$ cat src/rtl/gamepad_pmod_driver.sv
// rtl/gamepad_pmod_driver.sv - Gamepad Pmod controller-side emulator.
// Serializes {buttons1,buttons2} MSB first as latch strobe + 24 clocked bits.
module gamepad_pmod_driver #(
  parameter int CLK_DIV      = 4,
  parameter int LATCH_CYCLES = 8,
  parameter int FRAME_GAP    = 1000
) (
  input  logic        clk,
  input  logic        reset,
  input  logic [11:0] buttons1,
  input  logic [11:0] buttons2,
  input  logic        send_req,
  input  logic        auto_en,
  output logic        busy,
  output logic        frame_done,
  output logic        pmod_latch,
  output logic        pmod_clk,
  output logic        pmod_data
);

  localparam int MAX_A = (CLK_DIV > LATCH_CYCLES) ? CLK_DIV : LATCH_CYCLES;
  localparam int MAX_C = (MAX_A > FRAME_GAP + 1) ? MAX_A : FRAME_GAP + 1;
  localparam int CW    = $clog2(MAX_C + 1);

  typedef enum logic [2:0] {IDLE, LATCH, SHIFT_LO, SHIFT_HI, GAP} state_t;

  state_t        state, state_n;
  logic [CW-1:0] cnt, cnt_n;
  logic [4:0]    bit_idx, bit_idx_n;
  logic [23:0]   shadow, shadow_n;
  logic          busy_n, done_n, latch_n, clk_n, data_n;

  always_ff @(posedge clk or posedge reset) begin
    if (reset) begin
      state      <= IDLE;
      cnt        <= '0;
      bit_idx    <= '0;
      shadow     <= '0;
      busy       <= 1'b0;
      frame_done <= 1'b0;
      pmod_latch <= 1'b0;
      pmod_clk   <= 1'b0;
      pmod_data  <= 1'b0;
    end else begin
      state      <= state_n;
      cnt        <= cnt_n;
      bit_idx    <= bit_idx_n;
      shadow     <= shadow_n;
      busy       <= busy_n;
      frame_done <= done_n;
      pmod_latch <= latch_n;
      pmod_clk   <= clk_n;
      pmod_data  <= data_n;
    end
  end

  // Outputs are computed for the state being entered so they register together with it.
  always_comb begin
    state_n   = state;
    cnt_n     = cnt + CW'(1);
    bit_idx_n = bit_idx;
    shadow_n  = shadow;
    busy_n    = 1'b1;
    done_n    = 1'b0;
    latch_n   = 1'b0;
    clk_n     = 1'b0;
    data_n    = 1'b0;
    case (state)
      IDLE: begin
        busy_n = 1'b0;
        cnt_n  = '0;
        if (send_req || auto_en) begin
          shadow_n  = {buttons1, buttons2};
          bit_idx_n = 5'd23;
          state_n   = LATCH;
          busy_n    = 1'b1;
          latch_n   = 1'b1;
          data_n    = buttons1[11];
        end
      end
      LATCH: begin
        latch_n = 1'b1;
        data_n  = shadow[23];
        if (cnt == CW'(LATCH_CYCLES - 1)) begin
          cnt_n   = '0;
          state_n = SHIFT_LO;
          latch_n = 1'b0;
        end
      end
      SHIFT_LO: begin
        data_n = shadow[bit_idx];
        if (cnt == CW'(CLK_DIV - 1)) begin
          cnt_n   = '0;
          state_n = SHIFT_HI;
          clk_n   = 1'b1;
        end
      end
      SHIFT_HI: begin
        clk_n  = 1'b1;
        data_n = shadow[bit_idx];
        if (cnt == CW'(CLK_DIV - 1)) begin
          cnt_n = '0;
          clk_n = 1'b0;
          if (bit_idx != 5'd0) begin
            bit_idx_n = bit_idx - 5'd1;
            state_n   = SHIFT_LO;
            data_n    = shadow[bit_idx - 5'd1];
          end else begin
            data_n = 1'b0;
            done_n = 1'b1;
            if (auto_en) begin
              state_n = GAP;
            end else begin
              state_n = IDLE;
              busy_n  = 1'b0;
            end
          end
        end
      end
      GAP: begin
        // First GAP cycle carries frame_done, followed by FRAME_GAP idle cycles.
        if (cnt == CW'(FRAME_GAP)) begin
          cnt_n = '0;
          if (auto_en) begin
            shadow_n  = {buttons1, buttons2};
            bit_idx_n = 5'd23;
            state_n   = LATCH;
            latch_n   = 1'b1;
            data_n    = buttons1[11];
          end else begin
            state_n = IDLE;
            busy_n  = 1'b0;
          end
        end
      end
      default: begin
        state_n = IDLE;
        busy_n  = 1'b0;
        cnt_n   = '0;
      end
    endcase
  end

endmodule

$ cat config.mk
export PLATFORM = asap7
export DESIGN_NAME = gamepad_pmod_driver
export DESIGN_NICKNAME = d
export VERILOG_FILES = /design/src/rtl/gamepad_pmod_driver.sv
export SDC_FILE = /design/constraint.sdc
export NUM_CORES = 1
export LEC_CHECK = 0
export ABC_AREA = 0
export BUFFER_PORTS_ARGS = -buffer_cell BUFx4_ASAP7_75t_R
export CAP_MARGIN = 10
export CORE_UTILIZATION = 55
export CORNER = WC
export CTS_BUF_LIST = BUFx4_ASAP7_75t_R BUFx8_ASAP7_75t_R
export CTS_CLUSTER_SIZE = 12
export DETAILED_ROUTE_END_ITERATION = 8
export HOLD_SLACK_MARGIN = 5.0
export PLACE_DENSITY = 0.82
export SLEW_MARGIN = 20
export SYNTH_ARGS = -nofsm -noshare
export SYNTH_HDL_FRONTEND = slang
export SYNTH_SLANG_ARGS = --single-unit
export TNS_END_PERCENT = 5
$ cat constraint.sdc
# times in ps, capacitances in fF
create_clock -name clk -period 640 [get_ports clk]
set_input_delay 32 -clock clk [delete_from_list [all_inputs] [get_ports clk]]
set_output_delay 32 -clock clk [all_outputs]
set_load 2 [all_outputs]
### After elaboration in Yosys (flattened, before gate mapping)

Index checks and enable logic that the tools add are counted.

* bits in registers: 47
* latch bits: 0
* bits in writable memories: 0
* memory bits (read-only): 0
* bits of input ports: 28
* word-level logic and storage cells: 85
* memories: 0

* add/sub/neg operators: 2
* multipliers: 0
* div/mod/pow operators: 0
* $lt $le $gt $ge: 2
* equal/unequal tests: 14
* shift-type cells: 0
* muxes and demuxes: 48
* bitwise logic cells: 0
* reductions and logical operators: 10

Operator list (count)
* two-way mux 24 bit: 3
* case mux 24 bit (2 select lines): 1
* two-way mux 10 bit: 3
* case mux 10 bit (3 select lines): 1
* two-way mux 5 bit: 5
* two-way mux 3 bit: 7
* two-way mux 1 bit: 20
* case mux 3 bit (5 select lines): 1
* case mux 5 bit (3 select lines): 1
* != test 2 bit, second input constant: 7
* < comparator 5 x 6 -> 1 bit, second input constant: 2
* adder 10 x 1 -> 10 bit, second input constant: 1
* binary-select mux 1 bit (select 5 bit): 2
* == test 10 bit, second input constant: 1
* == test 10 x 2 -> 1 bit, second input constant: 1
* == test 10 x 3 -> 1 bit, second input constant: 1
* == test 3 x 2 -> 1 bit, second input constant: 2
* AND reduction 6 bit: 1
* case mux 1 bit (5 select lines): 1
* AND reduction 5 bit: 1
* nonzero test 5 bit: 1
* subtractor 5 x 1 -> 5 bit, second input constant: 1
* case mux 1 bit (4 select lines): 1
* AND reduction 4 bit: 1
* other kinds (9): 10

### Depth between registers and ports, before layout

Gate-level depths: netlist of run 1.

* word-level depth: 6
* gate-level depth with buffers: 8
* mapped depth without buffers: 6

### Worst setup path after synthesis of run 1

No wires, ideal clock.

* path kind: register -> register
* start point: reg cnt[0]
* end point: reg cnt[9]
* setup time: 33.9 ps
* arrival: 438.4 ps
* required time: 606.1 ps
* slack: 167.6 ps
* cell stages (with the launch flop): 7
* path buffers: 0
* period minus slack after synthesis: 472.4 ps
* cell sequence: DFFASRHQNx1 > OR3x1 > OR2x4 > OR3x1 > OR3x1 > XOR2x2 > AND2x2

* cells in the longest elaborated chain, start to end: 3
* elaborated cells on any way between the ends: 8
* those cells by class: 1 x add/sub; 3 x eq/ne; 4 x mux

RTL lines
* start: declaration: RTL line 28 `logic [CW-1:0] cnt, cnt_n;`
* start signal: assignment: RTL line 46 `cnt <= cnt_n;`
* adder 10 x 1 -> 10 bit, or another cell as far along: RTL line 60 `cnt_n = cnt + CW'(1);`
* two-way mux 10 bit (on tied branches)
* case mux 10 bit (3 select lines) *: RTL line 68 `case (state)`
* via cnt_n[9]: RTL line 28

The timed path passes the listed nets; every way through them passes the cells marked *.
A chain may end at the register's enable or synchronous reset.

### Worst setup path in the final report of run 1

* start point: reg bit_idx[1]
* end point: reg pmod_data

* cells in the longest elaborated chain, start to end: 6
* elaborated cells on any way between the ends: 9
* those cells by class: 1 x add/sub; 7 x mux; 1 x reduce/logical

RTL lines
* start: declaration: RTL line 29 `logic [4:0] bit_idx, bit_idx_n;`
* start signal: assignment: RTL line 47 `bit_idx <= bit_idx_n;`
* subtractor 5 x 1 -> 5 bit: RTL line 107 `data_n = shadow[bit_idx - 5'd1];`
* binary-select mux 1 bit (select 5 bit): RTL line 107
* two-way mux 1 bit (not written as such): RTL line 107
* two-way mux 1 bit: RTL line 104 `if (bit_idx != 5'd0) begin`
* two-way mux 1 bit: RTL line 101 `if (cnt == CW'(CLK_DIV - 1)) begin`
* case mux 1 bit (5 select lines) *: RTL line 68
* via data_n: RTL line 31 `logic busy_n, done_n, latch_n, clk_n, data_n;`
* end signal: assignment: RTL line 53 `pmod_data <= data_n;`
* end: declaration: RTL line 18 `output logic pmod_data`

The timed path passes the listed nets; every way through them passes the cells marked *. The select of a mux whose other input is x is not followed.

==> flow_metrics.tcl, run 1 <==
set metrics [dict create \
    grt_pass1_wl_um 1310 \
    stdcell_area_um2 49.9 \
    critPathCaptureType "flop" \
    required_ps 718 \
    worstSkewPairLatency_ps 83 \
    fp-row-count 31 \
    dieArea_um2 114 \
    crit_type "flop to flop" \
    start_kind "flop" \
    dr_total_vias 3116 \
    syn_area_per_cell_um2 0.132 \
    drt_first_pass_iters 4 \
    cts_buffer_depth 2 \
    maxSlewHeadroom 0.370 \
    hold_viol 0 \
    netlist_top_cells_count "DFFASRHQNx1, AND3x1, INVx1" \
    worstPathArrival_ps 595 \
    m3_wirelength_um 366 \
    syn_inst 314 \
    yosysMostFrequentCell "DFFASRHQNx1" \
    finalCritPeriodShare 0.807 \
    cts_root_buf "BUFx4" \
    postRouteWirelength_um 771 \
    tightest_slew_ps 202 \
    drc 0 \
    insertedDiodeCount 0 \
    cts_max_level 2 \
    ys_warn_count 1 \
    rsz0062_at_grt "false" \
    final_nets 438 \
    io_pins 33 \
    grt_pass1_vias 2912 \
    cts.sinks 47 \
    yosysSeqAreaShare 0.429 \
    synth_flop_cell "DFFASRHQNx1" \
    cts_buffers 5 \
    p_leak_uw 0.497 \
    p_total_uw 340 \
    overflow 0 \
    cts.clk_slew.worst_paths_ps 40 \
    initial_core_util 0.575 \
    hold_class "input port to flop" \
    io_buffers 32 \
    power.density_mw_per_mm2 6810 \
    peakVddDrop_v 0.00178 \
    setup_violations 0 \
    tritoncts "done" \
    maxCapViolations 0 \
    synth-seq-cells 47 \
    holdWs_ps 15.3 \
    gp_congestion 0.592 \
    drtIter0Drc 101 \
    grt_util_all_layers 0.0880 \
    vias_per_cell 6.59 \
    synth_area_leaders "DFFASRHQNx1, AND3x1, NAND2x1" \
    post_cts_resized 0 \
    slew_viol_final 0 \
    wl_per_cell_um 1.63 \
    area_delta_synth_final_pct 20.2 \
    dpl_cell_area_um2 47.4 \
    final_core_util 0.691 \
    synthArstFlopShare 1.00 \
    fin_setup_tns_ps 0 \
    synth_top_area_cell "DFFASRHQNx1" \
    clock.fmax_mhz 1940 \
    grt_max_degree 32 \
    status "finished, final reports clean" \
    core-area_um2 72.3 \
    cp_max_fo 31 \
    netlist.area_leader.share 0.429 \
    place_hpwl_um 548 \
    m2_length_um 281 \
    syn-cell-area_um2 41.6 \
    drive_gt1_frac 0.314 \
    synth_cell_types 30 \
    period_needed_ps 516 \
    m4_length_um 91 \
    die_w_um 10.7 \
    ant_nets 0 \
    die_height_um 10.7 \
    fin_skew_ps 6.45 \
]
==> per-stage QoR <==
step	cells	worst slack [ps]
2_1_floorplan	360	168
3_5_place_dp	440	126
3_3_place_gp	440	139
4_1_cts	472	127
5_1_grt	473	102
6_report	473	124
==> placed cells by master, fill, tap and decap left out, drive strengths merged <==
master / count
OR4: 4
NAND2: 34
INV: 39
OR3: 20
AO21: 32
DFFASRHQN: 47
OA211: 20
BUF: 69
AO32: 2
AND3: 37
AO22: 1
AOI21: 4
AOI22: 1
NOR2: 8
OA22: 1
AND2: 6
OAI21: 2
AO221: 1
TIEHI: 47
OR2: 5
XNOR2: 3
NOR3: 2
AND4: 8
XOR2: 2
OA21: 16
==> sequential cells by signal (all words and copies together), names as in the netlist <==
register	cells
shadow	24
cnt	10
bit_idx	5
state	3
busy	1
frame_done	1
pmod_clk	1
pmod_data	1
pmod_latch	1
==> routing by layer <==
metal  GRT usage  vias up  share of wire
M6             0        0              0
M1             -     1220              -
M3         0.169      199           0.47
M4        0.0285       26           0.12
M7             0        -              0
M5        0.0293        0          0.042
M2         0.205     1671           0.36
==> what timing repair did <==
item	4_1_cts	5_1_grt
endpoints found under the hold margin	25	1
hold buffers	24	1
setup buffers	0	0
==> power breakdown <==
group          leakage [µW]  switching [µW]  internal, µW
Clock                0.0120            21.6          14.2
Combinational         0.375            85.0          95.2
Sequential            0.110            23.4           100
Total                 0.497             130           209
==> worst paths after layout <==
| path | slack, ps | to | cells after the start | from |
|---|---|---|---|---|
| setup / recovery | 124 | pmod_data | 7 | bit_idx[1] |
| hold / removal | 15 | shadow[0] | 3 | buttons2[0] |
| setup reg to reg | 124 | pmod_data | 7 | bit_idx[1] |
| hold reg to reg | 102 | shadow[18] | 2 | shadow[18] |
| max in group asynchronous | 451 | bit_idx[1] | 4 | reset |
| min in group asynchronous | 26 | shadow[19] | 3 | reset |
==> critical path: stages (launching register included) <==
cell and delay, ps:
DFFASRHQNx1 125, BUFx3 92, NAND2x1 28, OA211x2 59, OR4x1 57, OA211x2 58
OA22x2 41, AO221x1 46
==> cells by family after synthesis <==
family / share of synthesized area
and+or+nand+nor: 0.271
other: 0.00105
buffers and inverters: 0.0811
xor gates and xnor gates: 0.0193
AOI/OAI and AO/OA: 0.199
DFF: 0.429
==> cell type report <==
type / instances / area (µm²)
repair buffers: 63 / 5.54
clock buffers: 6 / 0.612
flip-flops and latches: 47 / 17.8
tie cells: 47 / 2.06
multi-input cells: 209 / 20.3
fillers: 379 / 22.4
well taps: 62 / 1.81
inverters: 37 / 1.63
clock inverters: 2 / 0.146
Power figures use the tool's default switching activity.
==> run 2: changes to the inputs <==
==> constraint.sdc (replaced) <==
# times in ps, capacitances in fF
create_clock -name clk -period 490 [get_ports clk]
set_input_delay 24.5 -clock clk [delete_from_list [all_inputs] [get_ports clk]]
set_output_delay 24.5 -clock clk [all_outputs]
set_load 2 [all_outputs]
==> run 2 against run 1 <==
Global-route usage rose by 0.23 points. Critical path depth did not move. Via count rose by 6.1%. Setup slack got worse by 100 ps. Hold slack got worse by 6.4 ps. Sequential power rose by 26%. Sequential cell count did not move. Final cell count rose by 5.3%. Non-clock buffer count rose by 25. Maximum frequency rose by 10%. Utilization rose by 2.8 points. Critical path type unchanged.
==> flow_metrics.tcl, run 2 (synthesis results as in run 1) <==
set metrics [dict create \
    status "finished, final reports clean" \
    cp-startpoint "bit_idx[1]" \
    cp.depth 7 \
    final_nets 463 \
    tightest_slew_ps 205 \
    cts_buffer_depth 2 \
    layout_common_cells "BUFx2, DFFASRHQNx1, TIEHIx1" \
    clock.fmax_mhz 2140 \
    io_pins 33 \
    critPathCaptureType "flop" \
    fin_cells 498 \
    grt_max_degree 32 \
    drtIter0Drc 128 \
    cp_top_family "compound AO/OA/AOI/OAI gates" \
    final_common_cell "BUFx2" \
    start_kind "flop" \
    regMostFlops "shadow" \
    slew_viol_final 0 \
    die_height_um 10.7 \
    grt_util_all_layers 0.0903 \
    power.density_mw_per_mm2 8780 \
    initial_core_util 0.575 \
    die_w_um 10.7 \
    hold_viol 0 \
    post_cts_resized 0 \
    fill_cells 394 \
    regArea_um2 17.8 \
    fp-row-count 31 \
    cts_setup_buffers 0 \
    grt_pass1_vias 2948 \
    crit_slowest_cell "DFFASRHQNx1" \
    r2r_start "bit_idx[1]" \
    maxCapViolations 0 \
    drc 0 \
    grt_pass1_wl_um 1340 \
    cts.sinks 47 \
    setup_violations 0 \
    cts_root_buf "BUFx4" \
    endpoint "pmod_data" \
    regToRegEndpoint "pmod_data" \
    drt_first_pass_iters 4 \
    place_hpwl_um 576 \
    reg2reg_depth 7 \
    overflow 0 \
    vias_per_cell 6.64 \
    rsz0062_at_grt "false" \
    crit_type "flop to flop" \
    ant_nets 0 \
    fin_skew_ps 5.71 \
    cp_max_fo 15 \
    core-area_um2 72.3 \
    period_needed_ps 467 \
    dieArea_um2 114 \
    io_buffers 32 \
    p_leak_uw 0.539 \
    multiInputGateArea_um2 20.3 \
    r2r_slack_ps 23 \
    largest_reg_flops 24 \
    cts.clk_slew.worst_paths_ps 45 \
    fin_setup_tns_ps 0 \
    drive_gt1_frac 0.353 \
    insertedDiodeCount 0 \
    gp_congestion 0.571 \
    dr_total_vias 3307 \
    cts_max_level 2 \
    peakVddDrop_v 0.00254 \
    hold_class "input port to flop" \
    finalCritPeriodShare 0.954 \
    tritoncts "done" \
    hold_path_depth 3 \
    postRouteWirelength_um 798 \
    path_cells "BUFx2 > NAND2x1 > OA211x2 > OR3x1 > OA211x2 > OR3x1 > AO221x1" \
    path_buf_inv 1 \
    wl_per_cell_um 1.60 \
    final_core_util 0.719 \
    largest_registers "shadow x24, cnt x10, bit_idx x5" \
    hold_buffers 32 \
    cts_buffers 5 \
    maxSlewHeadroom 0.358 \
    placedCellCount 458 \
    worstPathArrival_ps 549 \
    area_delta_synth_final_pct 25.1 \
    worstSkewPairLatency_ps 85 \
    holdWs_ps 8.85 \
    required_ps 571 \
    critPathMaxStageDelay_ps 111 \
]
run 2: changes by cell type in the layout (fill, tap and decap cells not counted):
cell	before	now
INVx6	0	1
BUFx4	38	37
INVx2	2	1
BUFx2	30	52
BUFx6f	0	2
INVx4	1	2
BUFx3	1	2
run 2: worst min path at each step:
stage / from / end / slack, ps
final: auto_en / state[2] / 9
after global routing: buttons1[11] / shadow[23] / 6
after CTS: auto_en / state[2] / 8
after detailed placement: buttons2[7] / shadow[7] / 77
after global placement: buttons2[6] / shadow[6] / 76
after floorplan: buttons1[11] / shadow[23] / 39
run 2: worst reg2reg max path, stage by stage, from the launching register on:
cell and delay [ps]:
DFFASRHQNx1 111, BUFx2 74, NAND2x1 28, OA211x2 58, OR3x1 45, OA211x2 53, OR3x1 47, AO221x1 47
run 2: routing by layer:
layer / global-route usage / vias to the layer above / routed length, µm
M1: - / 1270 / -
M2: 0.211 / 1784 / 289
M3: 0.182 / 230 / 397
M4: 0.0252 / 23 / 86
M5: 0.0229 / 0 / 25
M6: 0 / 0 / 0
M7: 0 / - / 0
run 2: area by class of cell:
type,count,area share
Multi-Input combinational cell,209,0.391
Tap cell,62,0.0348
Sequential cell,47,0.343
Clock buffer,5,0.00982
Inverter,37,0.0314
Tie cell,47,0.0396
Timing Repair Buffer,88,0.145
Clock inverter,3,0.00561
run 2: through the flow:
stage	power [µW]	worst slack [ps]	instance area [µm²]
after floorplan	372	17.6	43.6
after global placement	400	34.6	48.8
after detailed placement	403	32.6	48.8
after CTS	455	25.5	52.0
after global routing	472	14.1	52.0
final	456	22.6	52.0
run 2: power breakdown:
part	switching, µW	internal (µW)	total, µW
clock network	32.1	17.5	49.6
registers	25.6	131	156
logic	118	132	250
==> run 3: changes to the inputs <==
--- a/config.mk
+++ b/config.mk
@@ -10,7 +10,6 @@
 export CAP_MARGIN = 10
 export CORE_UTILIZATION = 55
 export CORNER = WC
-export CTS_BUF_LIST = BUFx4_ASAP7_75t_R BUFx8_ASAP7_75t_R
 export CTS_CLUSTER_SIZE = 12
 export DETAILED_ROUTE_END_ITERATION = 8
 export HOLD_SLACK_MARGIN = 5.0
==> run 3 against run 2 <==
Critical path depth unchanged. Largest cell class unchanged. Largest power group unchanged. Hold slack better by 1.8 ps. Clock skew up 7.0 ps. Via count up 3.1%.
==> flow_metrics.tcl, run 3 (synthesis results as in run 1) <==
set metrics [dict create \
    status "finished, final reports clean" \
    grt_pass1_vias 2984 \
    drive_gt1_frac 0.379 \
    pwr-share-clk 0.096 \
    clock.fmax_mhz 2110 \
    p_leak_uw 0.552 \
    cts.sinks 47 \
    required_ps 575 \
    vias_per_cell 6.61 \
    io_buffers 32 \
    r2r_slack_ps 15 \
    rsz0062_at_grt "false" \
    path_buf_inv 1 \
    fin_setup_tns_ps 0 \
    worstPathArrival_ps 560 \
    grt_pass1_wl_um 1350 \
    hold_class "input port to async pin" \
    r2r_start "bit_idx[1]" \
    ant_nets 0 \
    p_sw_frac 0.391 \
    maxSlewHeadroom 0.347 \
    insertedDiodeCount 0 \
    layout_common_cells "BUFx2, DFFASRHQNx1, TIEHIx1" \
    largest_reg_flops 24 \
    crit_slowest_cell "DFFASRHQNx1" \
    drt_first_pass_iters 4 \
    initial_core_util 0.575 \
    tritoncts "done" \
    drc 0 \
    peakVddDrop_v 0.00256 \
    cts_setup_buffers 0 \
    path_cells "BUFx2 > NAND2x1 > OA211x2 > OR3x1 > OA211x2 > OR3x1 > AO221x1" \
    final_nets 481 \
    start_kind "flop" \
    postRouteWirelength_um 850 \
    p_int_uw 275 \
    critPathCaptureType "flop" \
    regToRegEndpoint "pmod_data" \
    cts_root_buf "BUFx2" \
    grt_max_degree 32 \
    cp_max_fo 15 \
    slew_viol_final 0 \
    overflow 0 \
    die_height_um 10.7 \
    reg2reg_depth 7 \
    comb_power_share 0.559 \
    placedCellCount 458 \
    finalCritPeriodShare 0.969 \
    finalWorstSetupSlack_ps 15.3 \
    final_core_util 0.735 \
    cts_buffers 5 \
    wl_per_cell_um 1.65 \
    gp_congestion 0.571 \
    grt_util_all_layers 0.0908 \
    final_common_cell "BUFx2" \
    die_w_um 10.7 \
    io_pins 33 \
    setup_violations 0 \
    place_ws_ps 32.6 \
    fin_skew_ps 12.7 \
    period_needed_ps 475 \
    holdWs_ps 10.6 \
    power_frac_seq 0.345 \
    cts.clk_slew.worst_paths_ps 77 \
    crit_type "flop to flop" \
    regMostFlops "shadow" \
    cp_top_family "compound AO/OA/AOI/OAI gates" \
    cts_buffer_depth 2 \
    place_hpwl_um 576 \
    power.density_mw_per_mm2 8540 \
    dieArea_um2 114 \
    core-area_um2 72.3 \
    dr_total_vias 3410 \
    cts_max_level 2 \
    switchingPower_uw 177 \
    maxCapViolations 0 \
    fin_cells 516 \
    hold_viol 0 \
    fp-row-count 31 \
    worstSkewPairLatency_ps 90 \
    drtIter0Drc 160 \
    critPathMaxStageDelay_ps 119 \
    area_delta_synth_final_pct 27.9 \
    tightest_slew_ps 209 \
    largest_registers "shadow x24, cnt x10, bit_idx x5" \
]
run 3: cell type report:
class,count,area (µm²)
multi-input cells,209,20.3
repair buffers,106,8.84
inverters,37,1.63
flip-flops and latches,47,17.8
well taps,62,1.81
fillers,373,19.2
clock buffers,5,0.365
clock inverters,3,0.292
tie cells,47,2.06
run 3: through the flow:
step	power, µW	area, µm²
floorplan	372	43.6
global placement	400	48.8
detailed placement	403	48.8
CTS	449	52.1
global route	469	53.1
finish	453	53.1
run 3: worst max-delay path by stage:
stage	startpoint	to	slack (ps)	depth (start not counted)
2_1_floorplan	cnt[0]	cnt[9]	18	6
3_3_place_gp	state[1]	bit_idx[4]	35	6
3_5_place_dp	bit_idx[1]	pmod_data	33	7
4_1_cts	bit_idx[1]	pmod_data	20	7
5_1_grt	cnt[6]	bit_idx[4]	7	6
6_report	bit_idx[1]	pmod_data	15	7
run 3: layer usage:
layer  vias up  part of all wire  routed length (µm)  global-route usage
M4          20              0.12                 100              0.0263
M7           -                 0                   0                   0
M3         263              0.50                 429               0.184
M6           0                 0                   0                   0
M2        1821              0.35                 297               0.211
M5           0             0.027                  23              0.0221
M1        1306                 -                   -                   -
run 3: worst reg2reg max path, stage by stage (launching register included):
cell and delay, ps:
DFFASRHQNx1 119, BUFx2 74, NAND2x1 28, OA211x2 58
OR3x1 46, OA211x2 53, OR3x1 47, AO221x1 47
run 3: power by group through the flow:
stage / registers, µW / clock network [µW] / logic, µW
floorplan: 156 / 0 / 216
global placement: 158 / 0 / 242
detailed placement: 159 / 0 / 245
CTS: 156 / 43.7 / 249
global route: 158 / 46.4 / 264
finish: 156 / 43.5 / 253
run 3: repair_timing:
action / CTS / global route
hold buffers: 36 / 14
endpoints found under the hold margin: 55 / 14
setup endpoints to repair: 0 / 0
resized for setup: 0 / 0
